--- src/rtl/mem_port_arbiter.sv ---
// Shared memory port arbiter: IF fetch vs MEM-stage load/store, with watchdog.
// Define MEM_ARB_FAIR_EN for alternating grants under contention.
module mem_port_arbiter #(
  parameter int ADDR_W  = 32,
  parameter int DATA_W  = 32,
  parameter int TIMEOUT = 255
) (
  input  logic              clk,
  input  logic              rst,
  input  logic              if_req,
  input  logic [ADDR_W-1:0] if_addr,
  output logic [DATA_W-1:0] if_rdata,
  output logic              if_ready,
  input  logic              d_req,
  input  logic              d_we,
  input  logic [2:0]        d_func3,
  input  logic [ADDR_W-1:0] d_addr,
  input  logic [DATA_W-1:0] d_wdata,
  output logic [DATA_W-1:0] d_rdata,
  output logic              d_ready,
  output logic              err,
  output logic              mem_req,
  output logic              mem_we,
  output logic [2:0]        mem_func3,
  output logic [ADDR_W-1:0] mem_addr,
  output logic [DATA_W-1:0] mem_wdata,
  input  logic [DATA_W-1:0] mem_rdata,
  input  logic              mem_ack,
  output logic              busy
);

  typedef enum logic [1:0] {
    IDLE,
    SERV_IF,
    SERV_D
  } state_e;

  localparam logic [15:0] CNT_LAST = 16'(TIMEOUT - 1);

  state_e            state_q, state_d;
  logic [15:0]       cnt_q, cnt_d;
  logic              req_q, req_d;
  logic              we_q, we_d;
  logic [2:0]        f3_q, f3_d;
  logic [ADDR_W-1:0] addr_q, addr_d;
  logic [DATA_W-1:0] wdata_q, wdata_d;
  logic              pick_d;
  logic              tmo;
  logic              done;

`ifdef MEM_ARB_FAIR_EN
  // last_d_q: 1 = data port was granted most recently
  logic last_d_q, last_d_d;
  assign pick_d = d_req & (~if_req | ~last_d_q);
`else
  assign pick_d = d_req;
`endif

  assign tmo  = ~mem_ack & (cnt_q == CNT_LAST);
  assign done = mem_ack | tmo;

  always_comb begin
    state_d  = state_q;
    cnt_d    = cnt_q;
    req_d    = req_q;
    we_d     = we_q;
    f3_d     = f3_q;
    addr_d   = addr_q;
    wdata_d  = wdata_q;
    if_ready = 1'b0;
    d_ready  = 1'b0;
    if_rdata = '0;
    d_rdata  = '0;
    err      = 1'b0;
`ifdef MEM_ARB_FAIR_EN
    last_d_d = last_d_q;
`endif
    unique case (state_q)
      IDLE: begin
        if (d_req | if_req) begin
          cnt_d = '0;
          req_d = 1'b1;
`ifdef MEM_ARB_FAIR_EN
          last_d_d = pick_d;
`endif
          if (pick_d) begin
            state_d = SERV_D;
            we_d    = d_we;
            f3_d    = d_func3;
            addr_d  = d_addr;
            wdata_d = d_wdata;
          end else begin
            state_d = SERV_IF;
            we_d    = 1'b0;
            f3_d    = 3'b010;
            addr_d  = if_addr;
            wdata_d = '0;
          end
        end
      end
      SERV_IF, SERV_D: begin
        err = tmo;
        if (state_q == SERV_D) begin
          d_ready = done;
          d_rdata = tmo ? '0 : mem_rdata;
        end else begin
          if_ready = done;
          if_rdata = tmo ? '0 : mem_rdata;
        end
        if (done) begin
          req_d   = 1'b0;
          state_d = IDLE;
        end else begin
          cnt_d = cnt_q + 16'd1;
        end
      end
      default: state_d = IDLE;
    endcase
  end

  always_ff @(posedge clk or negedge rst) begin
    if (!rst) begin
      state_q <= IDLE;
      cnt_q   <= '0;
      req_q   <= 1'b0;
      we_q    <= 1'b0;
      f3_q    <= '0;
      addr_q  <= '0;
      wdata_q <= '0;
    end else begin
      state_q <= state_d;
      cnt_q   <= cnt_d;
      req_q   <= req_d;
      we_q    <= we_d;
      f3_q    <= f3_d;
      addr_q  <= addr_d;
      wdata_q <= wdata_d;
    end
  end

`ifdef MEM_ARB_FAIR_EN
  always_ff @(posedge clk or negedge rst) begin
    if (!rst) last_d_q <= 1'b0;
    else      last_d_q <= last_d_d;
  end
`endif

  assign mem_req   = req_q;
  assign mem_we    = we_q;
  assign mem_func3 = f3_q;
  assign mem_addr  = addr_q;
  assign mem_wdata = wdata_q;
  assign busy      = (state_q != IDLE);

endmodule

--- config.mk ---
export PLATFORM = asap7
export DESIGN_NAME = mem_port_arbiter
export DESIGN_NICKNAME = d
export VERILOG_FILES = /design/src/rtl/mem_port_arbiter.sv
export SDC_FILE = /design/constraint.sdc
export NUM_CORES = 1
export LEC_CHECK = 0
export BUFFER_PORTS_ARGS = -buffer_cell BUFx4_ASAP7_75t_R
export CAP_MARGIN = 30
export CORE_UTILIZATION = 35
export CORNER = TC
export CTS_BUF_LIST = BUFx4_ASAP7_75t_R BUFx8_ASAP7_75t_R
export DETAILED_ROUTE_END_ITERATION = 12
export PLACE_DENSITY = 0.67
export SLEW_MARGIN = 30
export SYNTH_ARGS = -nofsm -noshare
export SYNTH_HDL_FRONTEND = slang
export SYNTH_SLANG_ARGS = --single-unit
--- constraint.sdc ---
# times in ps, capacitances in fF
create_clock -name clk -period 770 [get_ports clk]
set_input_delay 77 -clock clk [delete_from_list [all_inputs] [get_ports clk]]
set_output_delay 77 -clock clk [all_outputs]
set_load 3 [all_outputs]
--- asap7_excerpts/config.mk ---
# Some lines of asap7/config.mk
# The design's config.mk overrides what is set with ?=.
export DONT_USE_CELLS          = *x1p*_ASAP7* *xp*_ASAP7*
export DONT_USE_CELLS          += SDF* ICG*
export IO_PLACER_H             ?= M4
export IO_PLACER_V             ?= M5
export PLACE_DENSITY ?= 0.60
export MIN_ROUTING_LAYER       ?= M2
export MIN_CLK_ROUTING_LAYER   ?= M4
export MAX_ROUTING_LAYER       ?= M7
--- asap7_excerpts/tech.lef ---
# Some lines of asap7/lef/asap7_tech_1x_201209.lef
LAYER M1
  TYPE ROUTING ;
  DIRECTION VERTICAL ;
  PITCH 0.036 ;
  WIDTH 0.018 ;
END M1
LAYER M2
  TYPE ROUTING ;
  DIRECTION HORIZONTAL ;
  WIDTH 0.018 ;
  PITCH 0.045 0.036 ;
END M2
LAYER M3
  TYPE ROUTING ;
  DIRECTION VERTICAL ;
  PITCH 0.036 ;
  WIDTH 0.018 ;
END M3
LAYER M4
  TYPE ROUTING ;
  DIRECTION HORIZONTAL ;
  PITCH 0.048 ;
  WIDTH 0.024 ;
END M4
LAYER M5
  TYPE ROUTING ;
  DIRECTION VERTICAL ;
  PITCH 0.048 ;
  WIDTH 0.024 ;
END M5
LAYER M6
  TYPE ROUTING ;
  DIRECTION HORIZONTAL ;
  PITCH 0.064 ;
  WIDTH 0.032 ;
END M6
LAYER M7
  TYPE ROUTING ;
  DIRECTION VERTICAL ;
  PITCH 0.064 ;
  WIDTH 0.032 ;
  TYPE ROUTING ;
  DIRECTION VERTICAL ;
END M7
# Some lines of asap7/lef/asap7sc7p5t_28_R_1x_220121a.lef
SITE asap7sc7p5t
  CLASS CORE ;
  SIZE 0.054 BY 0.270 ;
END asap7sc7p5t
--- asap7_excerpts/setRC.tcl ---
# Some lines of asap7/setRC.tcl
# Resistance in kohm and capacitance in fF, per um of wire. Final timing uses extracted values instead.
set_layer_rc -layer M2 -resistance 4.62311E-02 -capacitance 1.84542E-01
set_layer_rc -layer M3 -resistance 3.63251E-02 -capacitance 1.53955E-01
set_layer_rc -layer M4 -resistance 2.03083E-02 -capacitance 1.89434E-01
set_layer_rc -layer M5 -resistance 1.93005E-02 -capacitance 1.71593E-01
set_layer_rc -layer M6 -resistance 1.18619E-02 -capacitance 1.76146E-01
set_layer_rc -layer M7 -resistance 1.25311E-02 -capacitance 1.47030E-01
set_wire_rc -signal -resistance 3.23151E-02 -capacitance 1.73323E-01
set_wire_rc -clock -resistance 5.13971E-02 -capacitance 1.44549E-01
--- asap7_excerpts/cells.lib ---
/* Parts of the Liberty data used for synthesis and timing (excerpt, values as in the source).
   Cells: for some kinds of gate, the type with the most total area after synthesis of run 1. It
   also covers part of the worst setup path after synthesis of run 1. Delay tables are given for
   some arcs of that path, cut to the rows and columns near its slews and loads. All files have the
   units and conditions of the first. Other cells, attributes and tables are omitted. */
/* asap7/lib/NLDM/asap7sc7p5t_INVBUF_RVT_TT_nldm_220122.lib.gz */
library (asap7sc7p5t_INVBUF_RVT_TT_nldm_211120) {
  delay_model : table_lookup;
  capacitive_load_unit (1,ff);
  leakage_power_unit : "1pW";
  time_unit : "1ps";
  voltage_unit : "1V";
  nom_temperature : 25;
  nom_voltage : 0.7;
  operating_conditions (PVT_0P7V_25C) {
    process : 1;
    temperature : 25;
    voltage : 0.7;
  }
  lu_table_template (delay_template_7x7_x1) {
    variable_1 : input_net_transition;
    variable_2 : total_output_net_capacitance;
  }
  cell (BUFx2_ASAP7_75t_R) {
    area : 0.0729;
    pin (Y) {
      direction : output;
      function : "A";
      timing () {
        related_pin : "A";
        timing_sense : positive_unate;
        timing_type : combinational;
        cell_fall (delay_template_7x7_x1) {
          index_1 ("5, 10, 20");
          index_2 ("2.88, 5.76");
          values ( \
            "21.5177, 26.7805", \
            "23.2247, 28.4881", \
            "26.8191, 32.0155" \
          );
        }
      }
    }
    pin (A) {
      direction : input;
      capacitance : 0.534279;
      rise_capacitance : 0.534279;
      fall_capacitance : 0.53423;
    }
  }
  cell (INVx1_ASAP7_75t_R) {
    area : 0.04374;
    leakage_power () {
      value : 51.1588;
    }
    pin (Y) {
      direction : output;
      function : "!A";
      timing () {
        related_pin : "A";
        timing_sense : negative_unate;
        timing_type : combinational;
        cell_rise (delay_template_7x7_x1) {
          index_1 ("40, 80, 160");
          index_2 ("0.72, 1.44");
          values ( \
            "15.6899, 20.6986", \
            "21.0838, 28.1233", \
            "28.5652, 38.3047" \
          );
        }
      }
    }
    pin (A) {
      direction : input;
      capacitance : 0.619928;
      rise_capacitance : 0.619928;
      fall_capacitance : 0.619647;
    }
  }
}
/* asap7/lib/NLDM/asap7sc7p5t_OA_RVT_TT_nldm_211120.lib.gz */
library (asap7sc7p5t_OA_RVT_TT_nldm_211120) {
  lu_table_template (delay_template_7x7_x1) {
    variable_1 : input_net_transition;
    variable_2 : total_output_net_capacitance;
  }
  cell (OA211x2_ASAP7_75t_R) {
    area : 0.11664;
    pin (Y) {
      direction : output;
      function : "(A1 * B * C) + (A2 * B * C)";
      timing () {
        related_pin : "A2";
        timing_sense : positive_unate;
        timing_type : combinational;
        cell_fall (delay_template_7x7_x1) {
          index_1 ("10, 20, 40");
          index_2 ("1.44, 2.88");
          values ( \
            "32.887, 36.8456", \
            "35.7935, 39.7477", \
            "42.454, 46.3592" \
          );
        }
      }
    }
    pin (A1) {
      direction : input;
      capacitance : 0.488092;
      rise_capacitance : 0.483123;
      fall_capacitance : 0.488092;
    }
    pin (A2) {
      direction : input;
      capacitance : 0.516908;
      rise_capacitance : 0.516651;
      fall_capacitance : 0.516908;
    }
    pin (B) {
      direction : input;
      capacitance : 0.393812;
      rise_capacitance : 0.393812;
      fall_capacitance : 0.387549;
    }
    pin (C) {
      direction : input;
      capacitance : 0.404454;
      rise_capacitance : 0.404454;
      fall_capacitance : 0.395856;
    }
  }
}
/* asap7/lib/NLDM/asap7sc7p5t_SEQ_RVT_TT_nldm_220123.lib */
library (asap7sc7p5t_SEQ_RVT_TT_nldm_220123) {
  lu_table_template (delay_template_7x7) {
    variable_1 : input_net_transition;
    variable_2 : total_output_net_capacitance;
  }
  cell (DFFASRHQNx1_ASAP7_75t_R) {
    area : 0.37908;
    leakage_power () {
      value : 288.555;
    }
    pin (QN) {
      direction : output;
      function : "IQN";
      timing () {
        related_pin : "CLK";
        timing_sense : non_unate;
        timing_type : rising_edge;
        cell_fall (delay_template_7x7) {
          index_1 ("5, 10");
          index_2 ("2.88, 5.76, 11.52");
          values ( \
            "67.2161, 80.6453, 102.26", \
            "68.9454, 82.3745, 103.994" \
          );
        }
      }
    }
    pin (CLK) {
      direction : input;
      capacitance : 0.462899;
      rise_capacitance : 0.462899;
      fall_capacitance : 0.461096;
    }
    pin (D) {
      direction : input;
      capacitance : 0.561679;
      rise_capacitance : 0.561679;
      fall_capacitance : 0.558755;
    }
    pin (RESETN) {
      direction : input;
      capacitance : 0.73979;
      rise_capacitance : 0.73979;
      fall_capacitance : 0.737324;
    }
    pin (SETN) {
      direction : input;
      capacitance : 1.07945;
      rise_capacitance : 1.07724;
      fall_capacitance : 1.07945;
    }
    ff (IQN,IQNN) {
      clear : "!SETN";
      clocked_on : "CLK";
      next_state : "!D";
      preset : "!RESETN";
    }
  }
}
/* asap7/lib/NLDM/asap7sc7p5t_SIMPLE_RVT_TT_nldm_211120.lib.gz */
library (asap7sc7p5t_SIMPLE_RVT_TT_nldm_211120) {
  lu_table_template (delay_template_7x7_x1) {
    variable_1 : input_net_transition;
    variable_2 : total_output_net_capacitance;
  }
  cell (AND2x2_ASAP7_75t_R) {
    area : 0.08748;
    leakage_power () {
      value : 149.786;
    }
    pin (Y) {
      direction : output;
      function : "(A * B)";
      timing () {
        related_pin : "B";
        timing_sense : positive_unate;
        timing_type : combinational;
        cell_fall (delay_template_7x7_x1) {
          index_1 ("20, 40");
          index_2 ("2.88, 5.76");
          values ( \
            "27.4639, 32.7735", \
            "34.0313, 39.3245" \
          );
        }
      }
    }
    pin (A) {
      direction : input;
      capacitance : 0.483326;
      rise_capacitance : 0.483326;
      fall_capacitance : 0.470103;
    }
    pin (B) {
      direction : input;
      capacitance : 0.526322;
      rise_capacitance : 0.526025;
      fall_capacitance : 0.526322;
    }
  }
  cell (AND5x1_ASAP7_75t_R) {
    area : 0.11664;
    pin (Y) {
      direction : output;
      function : "(A * B * C * D * E)";
      timing () {
        related_pin : "D";
        timing_sense : positive_unate;
        timing_type : combinational;
        cell_rise (delay_template_7x7_x1) {
          index_1 ("20, 40");
          index_2 ("5.76, 11.52, 23.04");
          values ( \
            "63.0427, 86.5839, 132.24", \
            "66.12, 89.6583, 135.326" \
          );
        }
      }
    }
    pin (A) {
      direction : input;
      capacitance : 0.515454;
      rise_capacitance : 0.513543;
      fall_capacitance : 0.515454;
    }
    pin (B) {
      direction : input;
      capacitance : 0.467662;
      rise_capacitance : 0.467662;
      fall_capacitance : 0.45698;
    }
    pin (C) {
      direction : input;
      capacitance : 0.466734;
      rise_capacitance : 0.466734;
      fall_capacitance : 0.454886;
    }
    pin (D) {
      direction : input;
      capacitance : 0.468173;
      rise_capacitance : 0.468173;
      fall_capacitance : 0.455267;
    }
    pin (E) {
      direction : input;
      capacitance : 0.505024;
      rise_capacitance : 0.505024;
      fall_capacitance : 0.491115;
    }
  }
  cell (NAND3x1_ASAP7_75t_R) {
    area : 0.16038;
    pin (Y) {
      direction : output;
      function : "(!A) + (!B) + (!C)";
      timing () {
        related_pin : "C";
        timing_sense : negative_unate;
        timing_type : combinational;
        cell_fall (delay_template_7x7_x1) {
          index_1 ("10, 20, 40, 80");
          index_2 ("0.72, 1.44, 2.88, 5.76");
          values ( \
            "10.2093, 12.2665, 16.32, 24.3774", \
            "11.9263, 14.1592, 18.3681, 26.4373", \
            "14.2507, 16.7711, 21.4005, 29.9512", \
            "17.0553, 20.2174, 25.7189, 35.3812" \
          );
        }
      }
    }
    pin (A) {
      direction : input;
      capacitance : 1.29358;
      rise_capacitance : 1.29249;
      fall_capacitance : 1.29358;
    }
    pin (B) {
      direction : input;
      capacitance : 1.26033;
      rise_capacitance : 1.26033;
      fall_capacitance : 1.20717;
    }
    pin (C) {
      direction : input;
      capacitance : 1.208;
      rise_capacitance : 1.208;
      fall_capacitance : 1.14982;
    }
  }
}
* Word-level counts from Yosys, hierarchy flattened
Index checks and enable logic that the tools add are counted.
Cells by class: equal/unequal tests 6, muxes and demuxes 24, $add $sub $neg 1, bitwise gates (word level) 4, reduce and logical (&&, ||, !) cells 8
Operator list (number):
- $mux 32 | 7
- $mux 16 | 2
- $pmux 16 s2 | 1
- $add 16x1->16 const B | 1
- $eq 16x8->1 const B | 1
- $mux 1 | 8
- $mux 2 | 3
- $ne 2x2->1 const B | 3
- $reduce_and 3->1 | 2
- $pmux 2 s2 | 1
- $reduce_and 2->1 | 2
- $reduce_bool 2->1 | 2
- $mux 3 | 1
- $eq 2x1->1 const B | 1
- $eq 2x2->1 const B | 1
- $logic_not 2->1 | 1
- $or 1x1->1 | 2
- $pmux 1 s2 | 1
- $reduce_or 2->1 | 1
- $and 1x1->1 | 1
- $not 1->1 | 1
Storage, ports and cells: flip-flop bits (word level) 87, bits of input ports 137, word-level logic and storage cells 50

* Longest topological paths before layout
Gate-level depths: netlist of run 1.
word-level depth 5, gate-level depth with buffers 7, depth with buffers taken out 6

* Least setup slack after synthesis of run 1
No wires, ideal clock.
path type register to output, start point register cnt_q[1], end point output if_rdata[10], data required time 693.0 ps, slack 441.5 ps, cell stages (with the launch flop) 7, data arrival time 251.5 ps, path through DFFASRHQNx1 > INVx1 > AND5x1 > NAND3x1 > OA211x2 > BUFx2 > AND2x2
Between the ends: word-level cells in the longest chain between the ends 5
RTL lines:
- from (decl) | RTL line 41 | logic [15:0] cnt_q, cnt_d;
- from (signal assigned) | RTL line 132 | cnt_q <= cnt_d;
- $eq 16x8->1 | RTL line 59 | assign tmo = ~mem_ack & (cnt_q == CNT_LAST);
- $and 1x1->1 | RTL line 59
- $mux 32 | RTL line 108 | if_rdata = tmo ? '0 : mem_rdata;
- $mux 32 | RTL line 103 | if (state_q == SERV_D) begin
- $mux 32 | RTL line 78 | unique case (state_q)
- to (decl) | RTL line 12 | output logic [DATA_W-1:0] if_rdata,
Every way passes these cells.

* Final worst setup path of run 1
start point register cnt_q[1], end point output d_rdata[23]
Between the ends: word-level cells in the longest chain between the ends 5
RTL lines:
- $eq 16x8->1 | RTL line 59
- $and 1x1->1 | RTL line 59
- $mux 32 | RTL line 105 | d_rdata = tmo ? '0 : mem_rdata;
- $mux 32 | RTL line 103
- $mux 32 | RTL line 78
- to (decl) | RTL line 19 | output logic [DATA_W-1:0] d_rdata,
Every way passes these cells.

* The excerpt's cells in the synthesized netlist of run 1
Cells by type:
- DFFASRHQNx1 | number 87, total area 32.980 um^2
- AND2x2 | number 68, total area 5.949 um^2
- INVx1 | number 118, total area 5.161 um^2
- OA211x2 | number 35, total area 4.082 um^2
- BUFx2 | number 38, total area 2.770 um^2
- AND5x1 | number 2, total area 0.233 um^2
- NAND3x1 | number 1, total area 0.160 um^2
- other types (20) | number 179, total area 19.012 um^2
- all cells | number 528, total area 70.348 um^2

* Cell delays on the worst setup path before layout of run 1
No wires, ideal clock.
Start of the path: path type register to output, clock arrival at the launching flip-flop 0.0 ps
Arcs:
- DFFASRHQNx1 | timing arc CLK -> QN, edge in and out rise -> fall, input slew 0.0 ps, output load 3.84 fF, arc delay 70.0 ps, output arrival 70.0 ps
- INVx1 | timing arc A -> Y, edge in and out fall -> rise, input slew 44.3 ps, output load 1.01 fF, arc delay 18.4 ps, output arrival 88.3 ps
- AND5x1 | timing arc D -> Y, edge in and out rise -> rise, input slew 20.7 ps, output load 2.23 fF, arc delay 48.7 ps, output arrival 137.1 ps
- NAND3x1 | timing arc C -> Y, edge in and out rise -> fall, input slew 29.8 ps, output load 1.59 fF, arc delay 15.9 ps, output arrival 153.0 ps
- OA211x2 | timing arc A2 -> Y, edge in and out fall -> fall, input slew 19.8 ps, output load 2.66 fF, arc delay 39.1 ps, output arrival 192.0 ps
- BUFx2 | timing arc A -> Y, edge in and out fall -> fall, input slew 19.8 ps, output load 5.26 fF, arc delay 31.0 ps, output arrival 223.1 ps
- AND2x2 | timing arc B -> Y, edge in and out fall -> fall, input slew 22.1 ps, output load 3.00 fF, arc delay 28.4 ps, output arrival 251.5 ps
End of the path: data arrival time 251.5 ps, data required time 693.0 ps, slack 441.5 ps

==> flow_summary.yaml, run 1 <==
run_status:
  status: "completed"
yosys:
  yosysSeqAreaShare: 0.469
  ys_types: 27
  avgSynthCellArea_um2: 0.133
  ys_warn_count: 1
  netlist_area_um2: 70.3
  syn_inst: 528
  synth_top_area_frac: 0.469
  synthTopCellsByArea: "DFFASRHQNx1 47%, AND2x2 8.5%, INVx1 7.3%"
  synth_seq_cells: 87
  synth_largest_area_cell: "DFFASRHQNx1"
power:
  intPower_w: 0.000390
  p_sw_w: 0.000259
  comb_power_share: 0.539
  p_leak_nw: 86.2
  vdd_drop_max_mv: 1.73
  p_seq_frac: 0.340
  clockPowerShare: 0.120
  swShare: 0.399
  power.density_nw_per_um2: 6160
layout:
  final_common_cell: "BUFx4"
  num-nets-final: 1002
  final_cells: 973
  mostFrequentLayoutCells: "282 x BUFx4, 117 x INVx1, 87 x DFFASRHQNx1, 87 x TIEHIx1, 68 x AND2x2"
  fill_cells: 1099
  final_util: 0.530
  insertedDiodeCount: 0
  syn2layout_area_growth_pct: 49.7
  drive_above_1_share: 0.475
drt:
  route.m3.wl_um: 768
  wl_m2_um: 667
  drt_iter0_drc: 122
  ant_nets: 0
  vias: 5856
  wirelength_um: 1850
  post_drt_wl_per_cell_um: 1.90
  avgViaCountPerCell: 6.02
  drc_errors: 0
  drtPass1Iterations: 4
  wl_m4_um: 319
timing:
  min_period_over_period: 0.592
  setup_viol_count_final: 0
  fmax_ghz: 2.19
  min_period_ps: 456
  worst_slew_pin_slew_ps: 206
  slew_viol_final: 0
  rsz0062_at_grt: "no"
  timing.hold.ws_ps: 10.3
  fin_worst_skew_ps: 4.16
  maxSlewHeadroom: 0.357
  hold_viol_final: 0
  tns_ps: 0
  setup_ws_ps: 314
global_route:
  grt_max_degree: 88
  grtUsagem4: 0.0613
  grt_use_total: 0.0841
  busiest_layer: "M2"
  grt_use_m3: 0.146
  grt_overflow: 0
  grt_pass1_wl_um: 2860
  grt_pass1_vias: 5360
  grtUsagem2: 0.184
floorplanning:
  start_util: 0.354
  dieArea_um2: 262
  die_x_um: 16.2
  ios: 274
  die_y_um: 16.2
  num_rows: 52
  core_um2: 199
placed_design:
  portBuffers: 273
  dp_slack_ps: 318
  gp_congestion: 0.549
  dp_hpwl_um: 1450
  dp.cells: 954
clocking:
  cts_tree: "built"
  cts_buffer_depth: 2
  cts_resized: 0
  cts_sinks: 87
  hold_buffers: 0
  cts_root_buffer: "BUFx4"
  clock_latency_ps: 64
  clkTransAtPathRegs_ps: 31
  h-tree-depth: 3
  post-cts-setup-buffers: 0
  numCtsBuffers: 9
critical_path:
  end_kind: "output port"
  start_kind: "register"
  critical_path_class: "register to output port"
  worst-endpoint-arrival_ps: 379
  cp_max_fo: 32
  cp.required_ps: 693
worst_hold_path:
  worstHoldPathType: "input port to async pin"
job:
  drv_cap: 0
[logic make-up after synthesis]
family          count (synthesis)  synth area share
simple gates                  147             0.188
flops                          87             0.469
compound gates                132             0.219
xor+xnor                        4           0.00912
buf+inv                       157             0.115
other cells                     1          0.000622
[cells in the mapped netlist, drive strengths merged]
library cell and number:
XOR2 3, AND4 1, OA211 35, OR5 4
NAND2 35, AO32 35, OR2 4, AND2 68
OA21 6, AO21 7, OR3 9, OR4 6
AND3 11, DFFASRHQN 87, NOR2 6, AO31 1
AND5 2, AOI22 2, OAI21 9, TIEHI 1
AOI211 2, INV 118, BUF 39, NAND3 1
AOI21 35, XNOR2 1
[critical path, cell delays in order (launching register included)]
cell and delay, ps:
DFFASRHQNx1 83, INVx1 21, AND5x1 51, NAND3x1 17, OA211x2 70, AND2x2 39, BUFx4 29
[path summary, 6_finish.rpt]
check | start | end | slack (ps) | depth (start not counted)
max | cnt_q[1]$_DFFE_PN0P_ | d_rdata[23] | 314 | 6
min | rst | mem_addr[17]$_DFFE_PN0P_ | 10 | 1
max reg2reg | state_q[0]$_DFFE_PN0P_ | mem_wdata[16]$_DFFE_PN0P_ | 362 | 4
min reg2reg | mem_addr[15]$_DFFE_PN0P_ | mem_addr[15]$_DFFE_PN0P_ | 56 | 1
max in group asynchronous | rst | mem_addr[7]$_DFFE_PN0P_ | 687 | 2
min in group clk | d_wdata[6] | mem_wdata[6]$_DFFE_PN0P_ | 37 | 2
[layer usage]
metal  part of all wire  vias to the layer above
M1                    -                     2310
M2                 0.36                     3003
M3                 0.41                      438
M4                 0.17                      105
M5                0.053                        0
M6                    0                        0
M7                    0                        -
[cell type report]
type	instances	area [µm²]	area share
Timing Repair Buffer	279	29.1	0.276
Inverter	118	5.18	0.0491
Tie cell	87	3.81	0.0361
Tap cell	104	3.03	0.0288
Sequential cell	87	33.0	0.313
Clock buffer	10	1.09	0.0104
Clock inverter	5	0.919	0.00872
Multi-Input combinational cell	283	29.2	0.278
[power by group through the flow]
stage	clock network [W]	logic, W	registers [W]
after global placement	0	0.000349	0.000224
after floorplan	0	0.000216	0.000218
after CTS	0.0000795	0.000350	0.000221
final	0.0000781	0.000350	0.000221
after global routing	0.0000834	0.000367	0.000224
after detailed placement	0	0.000350	0.000225
[registers in the layout, summed over array words and instances (netlist names)]
register and cells:
mem_wdata 32, mem_func3 3, mem_req 1, state_q 2, mem_addr 32, cnt_q 16, mem_we 1
[per-stage QoR]
| stage | power (W) | cell area (µm²) |
|---|---|---|
| detailed placement | 0.000575 | 102 |
| finish | 0.000649 | 105 |
| global placement | 0.000574 | 102 |
| global route | 0.000674 | 105 |
| floorplan | 0.000433 | 74.1 |
| CTS | 0.000651 | 104 |
Power figures use the tool's default switching activity.
==> run 2, diff against run 1 <==
--- a/config.mk
+++ b/config.mk
@@ -5,13 +5,14 @@
 export SDC_FILE = /design/constraint.sdc
 export NUM_CORES = 1
 export LEC_CHECK = 0
+export ABC_AREA = 1
 export BUFFER_PORTS_ARGS = -buffer_cell BUFx4_ASAP7_75t_R
 export CAP_MARGIN = 30
 export CORE_UTILIZATION = 35
 export CORNER = TC
 export CTS_BUF_LIST = BUFx4_ASAP7_75t_R BUFx8_ASAP7_75t_R
 export DETAILED_ROUTE_END_ITERATION = 12
-export PLACE_DENSITY = 0.67
+export PLACE_DENSITY = 0.65
 export SLEW_MARGIN = 30
 export SYNTH_ARGS = -nofsm -noshare
 export SYNTH_HDL_FRONTEND = slang
==> constraint.sdc (replaced) <==
# times in ps, capacitances in fF
create_clock -name clk -period 440 [get_ports clk]
set_input_delay 44 -clock clk [delete_from_list [all_inputs] [get_ports clk]]
set_output_delay 44 -clock clk [all_outputs]
set_load 3 [all_outputs]
==> flow_summary.yaml, run 2 <==
clocking:
  cts_buffer_depth: 2
  cts_tree: "built"
  cts_root_buffer: "BUFx4"
  numCtsBuffers: 9
  cts_sinks: 87
  clkTransAtPathRegs_ps: 29
  h-tree-depth: 3
  clock_latency_ps: 67
layout:
  drive_above_1_share: 0.425
  mostFrequentLayoutCells: "282 x BUFx4, 92 x INVx1, 90 x NOR2x1, 87 x DFFASRHQNx1, 87 x TIEHIx1"
  fill_cells: 1214
  syn2layout_area_growth_pct: 47.5
  seqCellArea_um2: 33.0
  num-nets-final: 1141
  final_common_cell: "BUFx4"
  final_cells: 1119
  multi_input_comb_area_um2: 39.4
  postLayoutCellArea_um2: 118
  insertedDiodeCount: 0
yosys:
  yosys_most_used_dff: "DFFASRHQNx1"
  synth.most_common_cell: "INVx1"
  synthSimpleGateAreaFrac: 0.255
  syn_inst: 624
  avgSynthCellArea_um2: 0.129
  synth_top_area_frac: 0.411
  ys_types: 30
  synth_fa_ha_area_frac: 0
  synth_largest_area_cell: "DFFASRHQNx1"
  yosysSeqAreaShare: 0.411
  ys_warn_count: 1
  synth_seq_cells: 87
  synth-async-reset-ratio: 1.00
  synthTopCellsByCount: "92 x INVx1, 90 x NOR2x1, 87 x DFFASRHQNx1, 69 x AND2x2, 69 x AO21x1"
  synth_compound_area_frac: 0.229
  netlist_area_um2: 80.2
  synth_comb_area_leader: "simple AND/OR/NAND/NOR gates"
  synth_xor_xnor_area_share: 0.00800
  synthTopCellsByArea: "DFFASRHQNx1 41%, NOR2x1 9.8%, OAI21x1 8.0%"
run_status:
  status: "completed"
critical_path:
  crit_family: "simple AND/OR/NAND/NOR gates"
  cp.required_ps: 396
  slowest_stage: "DFFASRHQNx1"
  cp_max_fo: 33
  path_cells: "NOR2x1, INVx1, OR5x1, BUFx6f, OAI21x1, NOR2x1, BUFx4"
  critical_path_class: "register to output port"
  crit_buf_inv: 3
  start_kind: "register"
  end_kind: "output port"
  worst-endpoint-arrival_ps: 373
  cpMostUsedCell: "NOR2x1"
  max_stage_delay_ps: 83
timing:
  rsz0062_at_grt: "no"
  timing.hold.ws_ps: 6.49
  worst_slew_pin_slew_ps: 137
  maxSlewHeadroom: 0.572
  setup_ws_ps: 22.6
  fmax_ghz: 2.40
  hold_viol_final: 0
  min_period_over_period: 0.949
  slew_viol_final: 0
  setup_viol_count_final: 0
  tns_ps: 0
  min_period_ps: 417
  fin_worst_skew_ps: 5.62
floorplanning:
  core_um2: 224
  die_y_um: 17.1
  start_util: 0.358
  die_x_um: 17.1
  dieArea_um2: 294
  num_rows: 55
  ios: 274
placed_design:
  dp.cells: 1063
  dp_hpwl_um: 1590
  placed_area_um2: 113
  gp_congestion: 0.564
  portBuffers: 273
  dp_slack_ps: 82.0
power:
  vdd_drop_max_mv: 3.46
  comb_power_share: 0.616
  intPower_w: 0.000772
  p_sw_w: 0.000558
  swShare: 0.419
  clockPowerShare: 0.103
  p_leak_nw: 95.0
  power.density_nw_per_um2: 11200
  p_seq_frac: 0.281
global_route:
  grt_max_degree: 88
  grt_pass1_vias: 6219
  grt_use_total: 0.0839
  grt_pass1_wl_um: 3230
  grt_overflow: 0
drt:
  wirelength_um: 2060
  avgViaCountPerCell: 5.87
  ant_nets: 0
  drc_errors: 0
  drtPass1Iterations: 3
  drt_iter0_drc: 92
  vias: 6563
  post_drt_wl_per_cell_um: 1.84
job:
  drv_cap: 0
worst_hold_path:
  worstHoldPathType: "input port to async pin"
[run 2: cell types whose count changed in the layout (fill, tap and decap cells not counted), moves of 8 or more]
cell     change
AO22x1      +35
INVx1       -25
OAI21x1     +46
NOR2x1      +84
OR3x1        -8
AO32x1      -35
OA211x2     -35
AO21x1      +61
BUFx2       +37
AOI21x1     -28
BUFx3        +8
[run 2: through the flow]
stage,util,total power [W]
6_report,0.529,0.00133
3_3_place_gp,0.504,0.00120
3_5_place_dp,0.504,0.00120
5_1_grt,0.529,0.00138
2_1_floorplan,-,0.000897
4_1_cts,0.520,0.00134
[run 2: worst register-to-register path, stage delays in order, from the launching register on]
cell and delay (ps):
DFFASRHQNx1 86, NAND2x2 30, AO21x2 44, BUFx3 69
AND2x2 58, AO21x1 16
[run 2: logic make-up after synthesis]
family	after synthesis
AOI/OAI and AO/OA	170
xor gates and xnor gates	4
buffers and inverters	138
DFF	87
other	1
and+or+nand+nor	224
[run 2: what timing repair did]
action | CTS | global route
endpoints found under the setup margin | 0 | 64
endpoints found under the hold margin | 23 | 26
setup buffers | 0 | 1
hold buffers | 23 | 14
resized for setup | 0 | 4
[run 2: per-layer routing]
layer	share of wire	vias to the layer above	wire length, µm	GRT usage
M4	0.13	118	275	0.0547
M2	0.39	3378	801	0.188
M3	0.43	425	890	0.145
M1	-	2642	-	-
M7	0	-	0	0
M6	0	0	0	0
M5	0.045	0	92	0.0289
[run 2: final cells by class]
type,instances,share of cell area
inverter,97,0.0369
clock inverter,7,0.00924
multi-input combinational,398,0.333
sequential,87,0.279
clock buffer,9,0.00777
timing repair buffer,324,0.275
tap,110,0.0271
tie,87,0.0322
[run 2: power groups by stage]
stage / registers, W / logic, W / clock network [W]
after floorplan: 0.000376 / 0.000521 / 0
after global placement: 0.000379 / 0.000818 / 0
after detailed placement: 0.000382 / 0.000817 / 0
after CTS: 0.000375 / 0.000823 / 0.000140
after global routing: 0.000379 / 0.000856 / 0.000147
final: 0.000374 / 0.000819 / 0.000137
[run 2: path summary, 6_finish.rpt]
path	depth (start not counted)	slack [ps]	end	from
setup / recovery	7	23	d_rdata[12]	cnt_q[2]$_DFFE_PN0P_
hold / removal	3	6	mem_wdata[2]$_DFFE_PN0P_	rst
setup reg to reg	5	123	mem_addr[13]$_DFFE_PN0P_	state_q[0]$_DFFE_PN0P_
hold reg to reg	1	59	cnt_q[7]$_DFFE_PN0P_	cnt_q[7]$_DFFE_PN0P_
max in group asynchronous	4	370	mem_addr[20]$_DFFE_PN0P_	rst
min in group clk	2	8	mem_func3[1]$_DFFE_PN0P_	d_func3[1]
==> run 3, diff against run 2 <==
--- a/config.mk
+++ b/config.mk
@@ -12,6 +12,7 @@
 export CORNER = TC
 export CTS_BUF_LIST = BUFx4_ASAP7_75t_R BUFx8_ASAP7_75t_R
 export DETAILED_ROUTE_END_ITERATION = 12
+export MAX_ROUTING_LAYER = M5
 export PLACE_DENSITY = 0.65
 export SLEW_MARGIN = 30
 export SYNTH_ARGS = -nofsm -noshare
==> flow_summary.yaml, run 3 (synthesized netlist as in run 2, its figures left out) <==
run_status:
  status: "completed"
placed_design:
  dp_slack_ps: 82.1
  gp_congestion: 0.615
  dp_hpwl_um: 1560
  placed_area_um2: 113
  portBuffers: 273
floorplanning:
  ios: 274
  core_um2: 224
  num_rows: 55
  start_util: 0.358
  die_y_um: 17.1
  die_x_um: 17.1
  dieArea_um2: 294
critical_path:
  critical_path_class: "register to output port"
  crit_family: "buffers and inverters"
  end_kind: "output port"
  cp.required_ps: 396
  worst-endpoint-arrival_ps: 380
  slowest_stage: "DFFASRHQNx1"
  crit_buf_inv: 3
  path_cells: "NOR2x1, INVx1, OR5x1, BUFx4, OAI21x1, NOR2x1, BUFx4"
  start_kind: "register"
  max_stage_delay_ps: 75
  cp_max_fo: 33
timing:
  slew_viol_final: 0
  min_period_over_period: 0.964
  worst_slew_pin_slew_ps: 136
  fin_worst_skew_ps: 4.22
  setup_ws_ps: 15.7
  hold_viol_final: 0
  rsz0062_at_grt: "no"
  setup_viol_count_final: 0
  tns_ps: 0
  min_period_ps: 424
  maxSlewHeadroom: 0.576
  fmax_ghz: 2.36
drt:
  avgViaCountPerCell: 5.89
  post_drt_wl_per_cell_um: 1.82
  ant_nets: 0
  drt_iter0_drc: 79
  vias: 6605
  wirelength_um: 2040
  drtPass1Iterations: 3
  drc_errors: 0
global_route:
  grt_max_degree: 88
  grt_pass1_wl_um: 3180
  grt_pass1_vias: 6122
  grt_overflow: 0
  grt_use_total: 0.108
power:
  power.density_nw_per_um2: 11200
  p_leak_nw: 95.4
  vdd_drop_max_mv: 3.87
worst_hold_path:
  worstHoldPathType: "input port to register"
layout:
  mostFrequentLayoutCells: "283 x BUFx4, 92 x INVx1, 90 x NOR2x1, 87 x DFFASRHQNx1, 87 x TIEHIx1"
  num-nets-final: 1143
  final_common_cell: "BUFx4"
  drive_above_1_share: 0.426
  syn2layout_area_growth_pct: 47.8
  postLayoutCellArea_um2: 119
  insertedDiodeCount: 0
clocking:
  cts_root_buffer: "BUFx4"
  h-tree-depth: 3
  numCtsBuffers: 9
  cts_tree: "built"
  clock_latency_ps: 66
  cts_buffer_depth: 2
  cts_sinks: 87
  clkTransAtPathRegs_ps: 29
job:
  drv_cap: 0
-- run 3: final timing paths --
kind / start / end / slack (ps) / depth (start not counted)
min in group asynchronous: rst / mem_wdata[15]$_DFFE_PN0P_ / 9 / 3
setup reg to reg: state_q[0]$_DFFE_PN0P_ / mem_addr[15]$_DFFE_PN0P_ / 120 / 5
hold reg to reg: mem_req$_DFFE_PN0P_ / mem_req$_DFFE_PN0P_ / 66 / 2
max in group asynchronous: rst / mem_addr[30]$_DFFE_PN0P_ / 363 / 4
setup / recovery: cnt_q[2]$_DFFE_PN0P_ / if_rdata[7] / 16 / 7
hold / removal: d_func3[1] / mem_func3[1]$_DFFE_PN0P_ / 7 / 2
-- run 3: final cells by class --
type | count | area, µm²
fill | 1164 | 105
multi-input combinational | 398 | 39.4
sequential | 87 | 33.0
timing repair buffer | 326 | 32.7
inverter | 97 | 4.36
tie | 87 | 3.81
tap | 110 | 3.21
clock inverter | 7 | 1.11
clock buffer | 9 | 0.919
-- run 3: routing by layer --
metal  vias to the layer above  global-route usage  routed length (µm)
M7                           -                   -                   0
M6                           0                   -                   0
M5                           0              0.0313                 103
M4                         131              0.0459                 246
M3                         415               0.143                 871
M2                        3413               0.193                 818
M1                        2646                   -                   -
-- run 3: power breakdown --
part           internal [W]  switching (W)
clock             0.0000465      0.0000916
sequential         0.000341      0.0000320
combinational      0.000386       0.000434
total              0.000773       0.000557
-- run 3: per-stage QoR --
stage | power, W | cells | utilization | hold slack [ps]
2_1_floorplan | 0.000897 | 710 | - | 22.8
3_3_place_gp | 0.00120 | 1063 | 0.504 | 67.7
3_5_place_dp | 0.00120 | 1063 | 0.504 | 67.1
4_1_cts | 0.00134 | 1106 | 0.521 | 0.0345
5_1_grt | 0.00138 | 1121 | 0.530 | 1.36
6_report | 0.00133 | 1121 | 0.530 | 6.75
-- run 3: repair_timing --
item	in CTS	in global routing
hold buffers	27	10
setup buffers	0	3
setup endpoints to repair	0	64
gates resized for setup	0	1
endpoints found under the hold margin	27	18
